### config.mk
export PLATFORM = asap7
export DESIGN_NAME = zero_count_sequencer_flat
export DESIGN_NICKNAME = d
export VERILOG_FILES = /design/src/rtl/zero_count_sequencer_if.sv /design/src/rtl/zero_count_sequencer.sv /design/src/flat_wrapper.sv
export SDC_FILE = /design/constraint.sdc
export NUM_CORES = 1
export LEC_CHECK = 0
export ABC_AREA = 1
export BUFFER_PORTS_ARGS = -buffer_cell BUFx2_ASAP7_75t_R
export CAP_MARGIN = 20
export CORE_MARGIN = 0.75
export CORE_UTILIZATION = 57
export CORNER = WC
export DETAILED_ROUTE_END_ITERATION = 6
export PLACE_DENSITY = 0.78
export SLEW_MARGIN = 20
export SYNTH_ARGS = -nofsm -noshare
export SYNTH_HDL_FRONTEND = slang
export SYNTH_SLANG_ARGS = --single-unit
export TNS_END_PERCENT = 30
### constraint.sdc
# times in ps, capacitances in fF
create_clock -name CLK -period 410 [get_ports CLK]
set_input_delay 82 -clock CLK [delete_from_list [all_inputs] [get_ports CLK]]
set_output_delay 82 -clock CLK [all_outputs]
set_load 5 [all_outputs]
### src/rtl/zero_count_sequencer_if.sv
// Handshake bundle for zero_count_sequencer.
// Define ZCS_ONES_MODE_EN to add count_ones.
interface zero_count_sequencer_if #(
  parameter int WIDTH = 8,
  parameter int CNT_W = $clog2(WIDTH + 1)
);
  logic             enable;
  logic             start;
  logic [WIDTH-1:0] number;
  logic             busy;
  logic             done;
  logic [CNT_W-1:0] count;
`ifdef ZCS_ONES_MODE_EN
  logic             count_ones;

  modport master (
    output enable, start, number, count_ones,
    input  busy, done, count
  );
  modport slave (
    input  enable, start, number, count_ones,
    output busy, done, count
  );
`else
  modport master (
    output enable, start, number,
    input  busy, done, count
  );
  modport slave (
    input  enable, start, number,
    output busy, done, count
  );
`endif
endinterface

### src/rtl/zero_count_sequencer.sv
// Bounded one-bit-per-cycle zero counter with start/busy/done.
// ZCS_ONES_MODE_EN adds a latched count-ones mode.
module zero_count_sequencer #(
  parameter int WIDTH = 8,
  parameter int IDX_W = $clog2(WIDTH) + 1,
  parameter int CNT_W = $clog2(WIDTH + 1)
) (
  input logic CLK,
  input logic RST,
  zero_count_sequencer_if.slave bus
);

  typedef enum logic [1:0] {
    IDLE,
    SCAN,
    DONE
  } state_t;

  localparam int SEL_W = $clog2(WIDTH);
  localparam logic [IDX_W-1:0] LAST = IDX_W'(WIDTH - 1);

  state_t           state;
  logic [WIDTH-1:0] word;
  logic [IDX_W-1:0] idx;
  logic [CNT_W-1:0] acc;
  logic [CNT_W-1:0] count_q;
  logic             busy_q;
  logic             done_q;
  logic             cur;
  logic             hit;
`ifdef ZCS_ONES_MODE_EN
  logic             ones_q;
`endif

  // Bit under the scan index and whether it should be counted.
  always_comb begin
    cur = word[idx[SEL_W-1:0]];
`ifdef ZCS_ONES_MODE_EN
    hit = ones_q ? cur : ~cur;
`else
    hit = ~cur;
`endif
  end

  // Scan FSM with registered busy/done/count.
  always_ff @(posedge CLK or negedge RST) begin
    if (!RST) begin
      state   <= IDLE;
      word    <= '0;
      idx     <= '0;
      acc     <= '0;
      count_q <= '0;
      busy_q  <= 1'b0;
      done_q  <= 1'b0;
`ifdef ZCS_ONES_MODE_EN
      ones_q  <= 1'b0;
`endif
    end else begin
      done_q <= 1'b0;
      case (state)
        IDLE: begin
          if (bus.start) begin
            word   <= bus.number;
            idx    <= '0;
            acc    <= '0;
            busy_q <= 1'b1;
            state  <= SCAN;
`ifdef ZCS_ONES_MODE_EN
            ones_q <= bus.count_ones;
`endif
          end
        end
        SCAN: begin
          if (bus.enable) begin
            acc <= acc + CNT_W'(hit);
            idx <= idx + 1'b1;
            if (idx == LAST) begin
              state <= DONE;
            end
          end
        end
        DONE: begin
          count_q <= acc;
          done_q  <= 1'b1;
          busy_q  <= 1'b0;
          state   <= IDLE;
        end
        default: begin
          state  <= IDLE;
          busy_q <= 1'b0;
        end
      endcase
    end
  end

  assign bus.busy  = busy_q;
  assign bus.done  = done_q;
  assign bus.count = count_q;

endmodule
### src/flat_wrapper.sv
// flat-port wrapper written by rule: the top's interface ports become plain ports
module zero_count_sequencer_flat 
#(
  parameter int WIDTH = 8,
  parameter int IDX_W = $clog2(WIDTH) + 1,
  parameter int CNT_W = $clog2(WIDTH + 1)
)
  (CLK, RST, bus_enable, bus_start, bus_number, bus_busy, bus_done, bus_count);
  zero_count_sequencer_if #(.WIDTH(WIDTH), .CNT_W(CNT_W)) bus_i ();
  input logic CLK;
  input logic RST;
  input wire logic [$bits(bus_i.enable)-1:0] bus_enable;
  input wire logic [$bits(bus_i.start)-1:0] bus_start;
  input wire logic [$bits(bus_i.number)-1:0] bus_number;
  output wire logic [$bits(bus_i.busy)-1:0] bus_busy;
  output wire logic [$bits(bus_i.done)-1:0] bus_done;
  output wire logic [$bits(bus_i.count)-1:0] bus_count;
  assign bus_i.enable = bus_enable;
  assign bus_i.start = bus_start;
  assign bus_i.number = bus_number;
  assign bus_busy = bus_i.busy;
  assign bus_done = bus_i.done;
  assign bus_count = bus_i.count;
  zero_count_sequencer #(.WIDTH(WIDTH), .IDX_W(IDX_W), .CNT_W(CNT_W)) u_core (.CLK(CLK), .RST(RST), .bus(bus_i));
endmodule
# Word level (Yosys, flattened, before mapping)
# Cells that the tools add are included.
dict set report totals {
  ff_bits 24
  inputBits 12
  out_inout_bits 6
  elab_cells 38
}
dict set report op_classes {
  addsub 2
  n_lt_le_gt_ge 1
  eq_ne 6
  muxes 14
  bitwise 2
  reduce_logical 6
}
# op count
set op_table {}
lappend op_table {{$pmux W4 S2} 2}
lappend op_table {{$mux W4} 3}
lappend op_table {{$mux W2} 3}
lappend op_table {{$reduce_and A3 Y1} 2}
lappend op_table {{$add A4 B1 Y4} 1}
lappend op_table {{$add A4 B1 Y4 const B} 1}
lappend op_table {{$eq A4 B3 Y1 const B} 1}
lappend op_table {{$lt A3 B4 Y1 const B} 1}
lappend op_table {{$ne A2 B2 Y1 const B} 2}
lappend op_table {{$pmux W2 S2} 1}
lappend op_table {{$reduce_and A2 Y1} 2}
lappend op_table {{$bmux W1 S3} 1}
lappend op_table {{$mux W1} 3}
lappend op_table {{$eq A2 B1 Y1 const B} 1}
lappend op_table {{$eq A2 B2 Y1 const B} 1}
lappend op_table {{$logic_not A2 Y1} 1}
lappend op_table {{$ne A2 B1 Y1 const B} 1}
lappend op_table {{$not A1 Y1} 2}
lappend op_table {{$pmux W1 S2} 1}
lappend op_table {{$reduce_bool A2 Y1} 1}

# Logic depth before layout (Yosys ltp)
# Gate-level depths: netlist of run 1.
dict set report logic_depth {
  word_depth 6
  ltp_mapped 10
  depth_no_buf 9
}

# Worst setup path after synthesis of run 1
# No wires, ideal clock.
dict set report synth_timing {
  path_type {reg2reg}
  startpoint {register u_core.state[1]}
  endpoint {register u_core.acc[3]}
  setup_ps 35.4
  arrival_time_ps 331.4
  t_required_ps 374.6
  slack_ps 43.2
  path_stages_with_launch 10
  path_buffers 1
  synth_period_minus_slack_ps 366.8
  cell_sequence {DFFASRHQNx1 > BUFx6f > NAND3x2 > NAND2x2 > OAI21x1 > NOR2x2 > AND2x4 > NAND2x2 > NOR2x1 > NOR2x2}
}
dict set report synth_via {
  elab_chain_cells 3
  word_cells_on_any_way 7
  cone_classes {eq/ne (3); mux (1); reduce/logical (3)}
}
# element line
set synth_lines {}
lappend synth_lines {{from (decl)} zero_count_sequencer.sv:22} ;# state_t state;
lappend synth_lines {{from (signal assigned)} zero_count_sequencer.sv:48} ;# state <= IDLE;
lappend synth_lines {{from (signal assigned)} zero_count_sequencer.sv:67} ;# state <= SCAN;
lappend synth_lines {{from (signal assigned)} zero_count_sequencer.sv:78} ;# state <= DONE;
lappend synth_lines {{$eq A2 B1 Y1 / $logic_not A2 Y1 (equally long branches)} zero_count_sequencer.sv:60} ;# case (state)
lappend synth_lines {{$ne A2 B2 Y1 (no line) / $reduce_bool A2 Y1 (equally long branches)} --}
lappend synth_lines {{$reduce_and A3 Y1 (no line)} --}
lappend synth_lines {{to (signal assigned)} zero_count_sequencer.sv:75} ;# acc <= acc + CNT_W'(hit);
lappend synth_lines {{to (decl)} zero_count_sequencer.sv:25} ;# logic [CNT_W-1:0] acc;
# Parallel ways exist; a longest one is shown, timed or not.
# A chain may end at the register's enable or synchronous reset.

# Worst setup path in the final report of run 1
# Ends and elaborated chain as after synthesis.

==> results.json, run 1 <==
{
  "grtUsageTotal": 0.0694,
  "fmax_mhz": 2560,
  "drt_iter0_markers": 5,
  "die_h_um": 7.11,
  "n_antenna_cell": 0,
  "multi_input_area_um2": 7.57,
  "vias": 1071,
  "rows": 20,
  "finalSetupViolCount": 0,
  "clkLatencyLatePin_ps": 72,
  "yosys.area_share.xor_xnor": 0,
  "grt_pass1_wl_um": 451,
  "synth_top_cell_by_area": "DFFASRHQNx1",
  "min_path_type": "input pin to async pin",
  "cp-end-kind": "flop",
  "cts_buffers": 3,
  "final_util": 0.719,
  "fin_nets": 177,
  "power_per_cell_area_mw_per_mm2": 11800,
  "post-route-period-util": 0.952,
  "netlist_instances": 120,
  "synth_most_common_cell": "DFFASRHQNx1",
  "clock-sinks": 24,
  "critical_path_required_ps": 457,
  "final_hold_viol_count": 0,
  "regArea_um2": 9.10,
  "fin_crit_ps": 390,
  "grt_max_degree": 25,
  "fin_hold_ws_ps": 20.0,
  "wl_per_cell_um": 1.20,
  "m4_length_um": 17,
  "async_flop_share": 1.00,
  "drive_gt1_frac": 0.274,
  "cts_buffer_depth": 2,
  "cts.htree.levels": 1,
  "r2r_setup_slack_ps": 20,
  "netlist_area_um2": 17.9,
  "synth_compound_area_frac": 0.158,
  "maxCapViolations": 0,
  "critPathLaunchType": "flop",
  "die_w_um": 7.11,
  "fin_tns_setup_ps": 0,
  "final_cells": 204,
  "leakage_uw": 0.183,
  "wl_m3_um": 133,
  "fill_cells": 179,
  "ys_ff_latch": 24,
  "maxSlewViolCount": 0,
  "rsz0062_at_grt": "no",
  "synth_comb_area_leader": "simple AND/OR/NAND/NOR gates",
  "vias_per_cell": 5.25,
  "grt_pass1_vias": 1146,
  "outcome": "finished, final reports clean",
  "cts-root-buf": "BUFx2",
  "synth-simple-area-share": 0.264,
  "dr.pass1.iters": 2,
  "ys_seq_area_frac": 0.507,
  "synth_area_leaders": "DFFASRHQNx1 51%, NOR2x1 9.3%, AO21x1 5.9%",
  "ctsHoldBuffers": 0,
  "initial_core_util": 0.597,
  "dp_cells": 200,
  "yosysWarnings": 1,
  "vdd_drop_max_mv": 6.46,
  "cts_setup_buffers": 0,
  "io_pins": 18,
  "drc": 0,
  "fin_worst_skew_ps": 7.63,
  "ctsResizeCount": 0,
  "cts_tree": "done",
  "synthAdderAreaFrac": 0,
  "synth_cell_type_count": 22,
  "power_uw": 255,
  "dpl.hpwl_um": 198,
  "die_area_um2": 50.5,
  "synth_top_area_share": 0.507,
  "wirelength_um": 245,
  "ant_nets": 0,
  "core_um2": 30.0,
  "ys.flop_type": "DFFASRHQNx1",
  "gp_congestion": 0.472,
  "syn_area_per_cell_um2": 0.149,
  "max_slew_margin": 0.516,
  "m2_length_um": 86,
  "gr-total-overflow": 0,
  "area_growth_pct": 20.5,
  "crit_fanout": 4,
  "critPathKind": "flop to flop",
  "cp.arrival_ps": 437,
  "path_clk_slew_ps": 62,
  "tightest_slew_ps": 155,
  "netlist_top_cells_count": "24 x DFFASRHQNx1, 19 x NOR2x1, 14 x INVx1",
  "port_buffers": 17
}
## worst max-delay path: stages (launching register included)
cell,delay [ps]
DFFASRHQNx1,136
NAND3x1,58
NAND2x2,25
OAI21x1,20
NOR2x2,28
AND2x4,36
NAND2x2,18
NOR2x1,25
NOR2x2,18
## path summary, 6_finish.rpt
path	from	to	cells past startpoint
max	u_core.state[1]$_DFFE_PN0P_	u_core.acc[3]$_DFFE_PN0P_	8
min	RST	u_core.word[0]$_DFFE_PN0P_	1
max reg2reg	u_core.state[1]$_DFFE_PN0P_	u_core.acc[3]$_DFFE_PN0P_	8
min reg2reg	u_core.bus.busy$_DFFE_PN0P_	u_core.bus.busy$_DFFE_PN0P_	2
max in group asynchronous	RST	u_core.acc[1]$_DFFE_PN0P_	1
min in group CLK	bus_number[0]	u_core.word[0]$_DFFE_PN0P_	2
## registers in the layout, indices dropped and copies added, names as in the netlist
signal	flops
u_core.acc	4
u_core.bus.count	4
u_core.bus.busy	1
u_core.idx	4
u_core.state	2
u_core.word	8
u_core.bus.done	1
## cells in the final DEF (no fill, tap or decap)
| cell | instances |
|---|---|
| OAI21x1 | 8 |
| BUFx2 | 22 |
| NAND2x2 | 3 |
| NOR2x1 | 19 |
| NOR2x2 | 3 |
| AND2x4 | 1 |
| INVx3 | 1 |
| AND2x2 | 2 |
| BUFx8 | 1 |
| NAND3x1 | 1 |
| INVx1 | 14 |
| NAND3x2 | 1 |
| AND4x1 | 1 |
| NAND2x1 | 12 |
| AOI21x1 | 2 |
| AND3x2 | 1 |
| INVx2 | 3 |
| OA21x2 | 6 |
| AO21x1 | 12 |
| DFFASRHQNx1 | 24 |
| BUFx3 | 1 |
| AND3x1 | 2 |
| TIEHIx1 | 24 |
## power breakdown
part,switching (uW),internal (uW),leakage [uW]
Sequential,19.6,83.7,0.0542
Combinational,69.1,54.6,0.123
Clock,15.8,12.3,0.00613
## final cells by class
class,instances,area share
sequential,24,0.421
tie,24,0.0486
timing repair buffer,20,0.0682
clock buffer,4,0.0182
tap,40,0.0540
inverter,18,0.0398
multi-input combinational,74,0.350
## cells by family after synthesis
kind of cell,Yosys count
and+or+nand+nor,46
AOI/OAI and AO/OA,28
DFF,24
buffers and inverters,21
other,1
## metrics by stage
step / instance area, um^2 / worst slack [ps]
final: 21.6 / 19.7
after global routing: 21.6 / 5.34
after CTS: 21.6 / 19.4
after detailed placement: 21.2 / 27.6
after global placement: 21.2 / 34.7
after floorplan: 18.9 / 43.2
## routing by layer
metal | up-vias | global-route usage | share of wire
M7 | - | 0 | 0
M6 | 0 | 0 | 0
M5 | 0 | 0.0252 | 0.029
M4 | 11 | 0.0168 | 0.069
M3 | 48 | 0.157 | 0.54
M2 | 577 | 0.137 | 0.35
M1 | 435 | - | -
No activity file was read; power rests on OpenSTA's default activity.
==> inputs of run 2 (changes only) <==
--- a/config.mk
+++ b/config.mk
@@ -9,10 +9,13 @@
 export BUFFER_PORTS_ARGS = -buffer_cell BUFx2_ASAP7_75t_R
 export CAP_MARGIN = 20
 export CORE_MARGIN = 0.75
-export CORE_UTILIZATION = 57
+export CORE_UTILIZATION = 59
 export CORNER = WC
+export CTS_BUF_LIST = BUFx8_ASAP7_75t_R
 export DETAILED_ROUTE_END_ITERATION = 6
-export PLACE_DENSITY = 0.78
+export GPL_ROUTABILITY_DRIVEN = 0
+export PLACE_DENSITY = 0.81
+export SETUP_SLACK_MARGIN = 50.0
 export SLEW_MARGIN = 20
 export SYNTH_ARGS = -nofsm -noshare
 export SYNTH_HDL_FRONTEND = slang
==> run 2 against run 1 <==
  * Routed wire length up 6.9%
  * Power rose by 8.5%
  * Sequential power is essentially flat
  * Global-route usage up 0.22 points
  * Via count grew 5.3%
  * Non-clock buffer count grew 7
  * Die area down 2.7%
  * Register-to-register slack better by 9.6 ps
  * Highest routed layer unchanged
  * Critical endpoint unchanged
==> results.json, run 2 (synthesized netlist as in run 1, its figures left out) <==
{
  "cts.htree.levels": 1,
  "max_stage_delay_ps": 106,
  "rr_worst_depth": 9,
  "tightest_slew_ps": 157,
  "leakage_uw": 0.200,
  "cp_common_cell": "OAI21x1",
  "r2r_end": "u_core.acc[3]$_DFFE_PN0P_",
  "final_hold_viol_count": 0,
  "r2r-start": "u_core.idx[1]$_DFFE_PN0P_",
  "fill_cells": 165,
  "fin_tns_setup_ps": 0,
  "cp.arrival_ps": 416,
  "r2r_setup_slack_ps": 29,
  "dpl.hpwl_um": 195,
  "critPathLaunchType": "flop",
  "p_sw_frac": 0.393,
  "io_pins": 18,
  "p_clk_frac": 0.125,
  "fin_crit_ps": 381,
  "post-route-period-util": 0.929,
  "finalSetupViolCount": 0,
  "fmax_mhz": 2630,
  "wl_per_cell_um": 1.25,
  "wirelength_um": 262,
  "crit_path_cell_trace": "BUFx3 > OAI21x1 > OAI21x1 > OAI21x1 > NOR2x2 > AND2x4 > NAND2x2 > NOR2x1 > NOR2x2",
  "grtUsageTotal": 0.0716,
  "layout_common_cells": "24 x DFFASRHQNx1, 24 x TIEHIx1, 23 x BUFx2, 18 x NOR2x1, 14 x INVx1",
  "ant_nets": 0,
  "maxCapViolations": 0,
  "top_register": "u_core.word",
  "place_area_um2": 21.3,
  "min_path_type": "input pin to async pin",
  "power_per_cell_area_mw_per_mm2": 12300,
  "cts_tree": "done",
  "drc": 0,
  "pwr-share-comb": 0.498,
  "die_h_um": 7.01,
  "grt_pass1_wl_um": 457,
  "outcome": "finished, final reports clean",
  "final_area_um2": 22.6,
  "path_clk_slew_ps": 23,
  "clkLatencyLatePin_ps": 64,
  "port_buffers": 17,
  "rows": 20,
  "rsz0062_at_grt": "yes",
  "max_slew_margin": 0.510,
  "grt_max_degree": 25,
  "fin_worst_skew_ps": 2.83,
  "clock-sinks": 24,
  "vdd_drop_max_mv": 6.89,
  "area_growth_pct": 25.9,
  "n_antenna_cell": 0,
  "ctsHoldBuffers": 0,
  "die_area_um2": 49.2,
  "drive_gt1_frac": 0.312,
  "largest_reg_flops": 8,
  "seqPwrFrac": 0.376,
  "maxSlewViolCount": 0,
  "die_w_um": 7.01,
  "core_um2": 29.5,
  "critical_path_required_ps": 445,
  "drt_iter0_markers": 10,
  "vias_per_cell": 5.37,
  "cp-end-kind": "flop",
  "initial_core_util": 0.609,
  "netSwitchingPower_uw": 109,
  "final_util": 0.766,
  "fin_nets": 184,
  "dr.pass1.iters": 2,
  "cts-root-buf": "BUFx8",
  "cts_buffers": 3,
  "vias": 1128,
  "crit_slowest_cell": "DFFASRHQNx1",
  "gr-total-overflow": 0,
  "grt_pass1_vias": 1068,
  "intPower_uw": 168,
  "crit_fanout": 3,
  "critPathKind": "flop to flop",
  "cts_buffer_depth": 2
}
## run 2: cell count changes in the layout (fill, tap and decap cells not counted), sizes merged
cell	change
BUF	+6
## run 2: layer usage
metal	wire, um	vias up	track usage
M1	-	447	-
M2	104	615	0.166
M3	130	53	0.143
M4	18	13	0.0170
M5	9	0	0.0263
M6	0	0	0
M7	0	-	0
## run 2: final cells by class
type,instances,area (um^2),share of cell area
Multi-Input combinational cell,74,7.76,0.344
Tap cell,40,1.17,0.0517
Timing Repair Buffer,27,2.08,0.0924
Inverter,18,0.889,0.0394
Tie cell,24,1.05,0.0465
Sequential cell,24,9.10,0.403
Clock buffer,3,0.525,0.0233
## run 2: what timing repair did
item                                    4_1_cts  5_1_grt
gates cloned                                  0        0
pin swaps                                     4        6
setup buffers                                 5        2
endpoints found under the setup margin       14        7
endpoints found under the hold margin         0        0
gates resized for setup                       3        1
## run 2: how the worst max path moves through the flow
stage	startpoint	to	slack, ps	cells after the start
2_1_floorplan	u_core.state[1]$_DFFE_PN0P_	u_core.acc[3]$_DFFE_PN0P_	43	9
3_3_place_gp	u_core.idx[1]$_DFFE_PN0P_	u_core.acc[3]$_DFFE_PN0P_	15	9
3_5_place_dp	u_core.idx[1]$_DFFE_PN0P_	u_core.acc[3]$_DFFE_PN0P_	9	9
4_1_cts	u_core.idx[1]$_DFFE_PN0P_	u_core.acc[3]$_DFFE_PN0P_	30	9
5_1_grt	u_core.idx[1]$_DFFE_PN0P_	u_core.acc[3]$_DFFE_PN0P_	15	10
6_report	u_core.idx[1]$_DFFE_PN0P_	u_core.acc[3]$_DFFE_PN0P_	29	9
## run 2: power groups by stage
stage,combinational (uW),clock (uW),sequential (uW)
detailed placement,124,0,108
CTS,135,35.4,104
finish,138,34.7,104
floorplan,111,0,103
global placement,122,0,107
global route,146,37.1,106
## run 2: per-stage QoR
| step | total power (uW) | instances | hold slack (ps) | worst slack [ps] |
|---|---|---|---|---|
| final | 277 | 210 | 42.4 | 29.3 |
| after global routing | 289 | 210 | 45.8 | 15.4 |
| after CTS | 274 | 208 | 44.5 | 30.1 |
| after detailed placement | 231 | 200 | 102 | 9.42 |
| after global placement | 229 | 200 | 102 | 15.5 |
| after floorplan | 214 | 143 | 53.8 | 43.2 |
## run 2: critical path, delay by kind of cell, from the launching register on
| kind | cells | cell delay [ps] |
|---|---|---|
| AOI/OAI and AO/OA | 3 | 72 |
| buffers and inverters | 1 | 46 |
| DFF | 1 | 106 |
| and+or+nand+nor | 5 | 128 |
==> inputs of run 3 (changes only) <==
--- a/config.mk
+++ b/config.mk
@@ -7,7 +7,6 @@
 export LEC_CHECK = 0
 export ABC_AREA = 1
 export BUFFER_PORTS_ARGS = -buffer_cell BUFx2_ASAP7_75t_R
-export CAP_MARGIN = 20
 export CORE_MARGIN = 0.75
 export CORE_UTILIZATION = 59
 export CORNER = WC
==> constraint.sdc (replaced) <==
# times in ps, capacitances in fF
create_clock -name CLK -period 410 [get_ports CLK]
set_input_delay 20.5 -clock CLK [delete_from_list [all_inputs] [get_ports CLK]]
set_output_delay 20.5 -clock CLK [all_outputs]
set_load 5 [all_outputs]
==> run 3 against run 2 <==
  * Global-route usage is 0.18 points higher
  * Core utilization is 2.5 points higher
  * Clock-buffer cell count stayed put
  * Power is 0.48% higher
  * Sequential power hardly changed
  * Register-to-register slack hardly changed
  * Highest routed layer unchanged
  * Largest cell class unchanged
  * Clock power hardly changed
  * Hold slack worse by 39 ps
  * Via count is 3.5% higher
  * Clock skew is 0.19 ps lower
  * Flip-flop and latch count stayed put
  * Die area stayed put
  * Largest power group unchanged
==> results.json, run 3 (synthesized netlist as in run 1, its figures left out) <==
{
  "r2r_end": "u_core.acc[3]$_DFFE_PN0P_",
  "drc": 0,
  "cts_tree": "done",
  "area_growth_pct": 29.9,
  "regArea_um2": 9.10,
  "grt_max_degree": 25,
  "final_hold_viol_count": 0,
  "critical_path_required_ps": 445,
  "critPathBufInv": 2,
  "dp_worst_setup_slack_ps": 9.42,
  "r2r-start": "u_core.idx[1]$_DFFE_PN0P_",
  "drive_gt1_frac": 0.350,
  "fin_tns_setup_ps": 0,
  "min_path_type": "input pin to async pin",
  "top_layer_used": "M5",
  "clkLatencyLatePin_ps": 64,
  "r2r_setup_slack_ps": 29,
  "m4_length_um": 19,
  "maxCapViolations": 0,
  "multi_input_area_um2": 7.76,
  "fin_worst_skew_ps": 2.64,
  "tightest_slew_ps": 154,
  "die_area_um2": 49.2,
  "cts_buffers": 3,
  "vdd_drop_max_mv": 6.89,
  "port_buffers": 17,
  "critPathTopFamily": "simple AND/OR/NAND/NOR gates",
  "crit_fanout": 4,
  "layout_setup_ws_ps": 29.2,
  "netSwitchingPower_uw": 109,
  "cts_buffer_depth": 2,
  "seqPwrFrac": 0.375,
  "io_pins": 18,
  "rr_worst_depth": 10,
  "finalSetupViolCount": 0,
  "ant_nets": 0,
  "dpl.hpwl_um": 195,
  "vias_per_cell": 5.31,
  "core_um2": 29.5,
  "grtUsageTotal": 0.0734,
  "outcome": "finished, final reports clean",
  "crit_slowest_cell": "DFFASRHQNx1",
  "cp.arrival_ps": 416,
  "critPathLaunchType": "flop",
  "fin_nets": 194,
  "fmax_mhz": 2630,
  "die_w_um": 7.01,
  "p_clk_frac": 0.125,
  "rsz0062_at_grt": "yes",
  "drt_iter0_markers": 17,
  "cts-root-buf": "BUFx8",
  "top_register": "u_core.word",
  "path_clk_slew_ps": 24,
  "leakage_uw": 0.210,
  "intPower_uw": 169,
  "max_slew_margin": 0.517,
  "initial_core_util": 0.609,
  "m2_length_um": 105,
  "wirelength_um": 267,
  "n_antenna_cell": 0,
  "p_sw_frac": 0.393,
  "cp-end-kind": "flop",
  "power_per_cell_area_mw_per_mm2": 12000,
  "dr.pass1.iters": 2,
  "layout_common_cells": "33 x BUFx2, 24 x DFFASRHQNx1, 24 x TIEHIx1, 18 x NOR2x1, 14 x INVx1",
  "rows": 20,
  "clock-sinks": 24,
  "max_stage_delay_ps": 100,
  "grt_pass1_vias": 1113,
  "fin_hold_ws_ps": 3.19,
  "largest_reg_flops": 8,
  "fin_crit_ps": 381,
  "die_h_um": 7.01,
  "gr-total-overflow": 0,
  "pwr-share-comb": 0.500,
  "crit_path_cell_trace": "BUFx3 > INVx4 > NOR2x1 > OAI21x1 > OAI21x1 > NOR2x2 > AND2x4 > NAND2x2 > NOR2x1 > NOR2x2",
  "fill_cells": 161,
  "layout_commonest_cell": "BUFx2",
  "cts.htree.levels": 1,
  "wl_per_cell_um": 1.21,
  "wl_m3_um": 133,
  "maxSlewViolCount": 0,
  "post-route-period-util": 0.929,
  "critPathKind": "flop to flop",
  "vias": 1168,
  "grt_pass1_wl_um": 471
}
-- run 3: power groups by stage --
stage	Sequential (uW)	Clock, uW	Combinational [uW]
after global placement	107	0	122
after floorplan	103	0	111
after CTS	104	35.4	136
after global routing	106	36.8	147
final	104	34.9	139
after detailed placement	108	0	124
-- run 3: area by class of cell --
class	count	share of cell area
tap	40	0.0501
timing repair buffer	37	0.121
inverter	18	0.0382
multi-input combinational	74	0.333
clock buffer	3	0.0225
tie	24	0.0451
sequential	24	0.390
-- run 3: how the worst max path moves through the flow --
stage                                           start                   endpoint  slack, ps  cells past startpoint
after floorplan           u_core.state[1]$_DFFE_PN0P_  u_core.acc[3]$_DFFE_PN0P_         43                      9
after global placement      u_core.idx[1]$_DFFE_PN0P_  u_core.acc[3]$_DFFE_PN0P_         15                      9
after detailed placement    u_core.idx[1]$_DFFE_PN0P_  u_core.acc[3]$_DFFE_PN0P_          9                      9
after CTS                   u_core.idx[1]$_DFFE_PN0P_  u_core.acc[3]$_DFFE_PN0P_         30                      9
after global routing        u_core.idx[1]$_DFFE_PN0P_  u_core.acc[3]$_DFFE_PN0P_         15                     10
final                       u_core.idx[1]$_DFFE_PN0P_  u_core.acc[3]$_DFFE_PN0P_         29                     10
-- run 3: worst register-to-register path, delay by kind of cell (launching register included) --
family / cells / stage delay (ps)
buffers and inverters: 2 / 59
AND/OR/NAND/NOR: 6 / 147
flip-flops: 1 / 100
AO/OA/AOI/OAI: 2 / 47
-- run 3: routing by layer --
metal,GRT usage,vias to the layer above
M5,0.0263,0
M7,0,-
M6,0,0
M3,0.148,51
M2,0.168,636
M4,0.0195,13
M1,-,468
-- run 3: through the flow --
step | utilization | cell area [um^2] | instances | power (uW)
2_1_floorplan | - | 18.9 | 143 | 214
3_3_place_gp | 0.722 | 21.3 | 200 | 229
3_5_place_dp | 0.722 | 21.3 | 200 | 231
4_1_cts | 0.784 | 23.1 | 218 | 275
5_1_grt | 0.791 | 23.3 | 220 | 290
6_report | 0.791 | 23.3 | 220 | 278
-- run 3: timing repair --
item                       CTS  global route
hold buffers                10             0
hold endpoints to repair    33             0
pin swaps                    4             6
cloned                       0             0
setup buffers                5             2
setup endpoints to repair   14             7
gates resized for setup      3             1
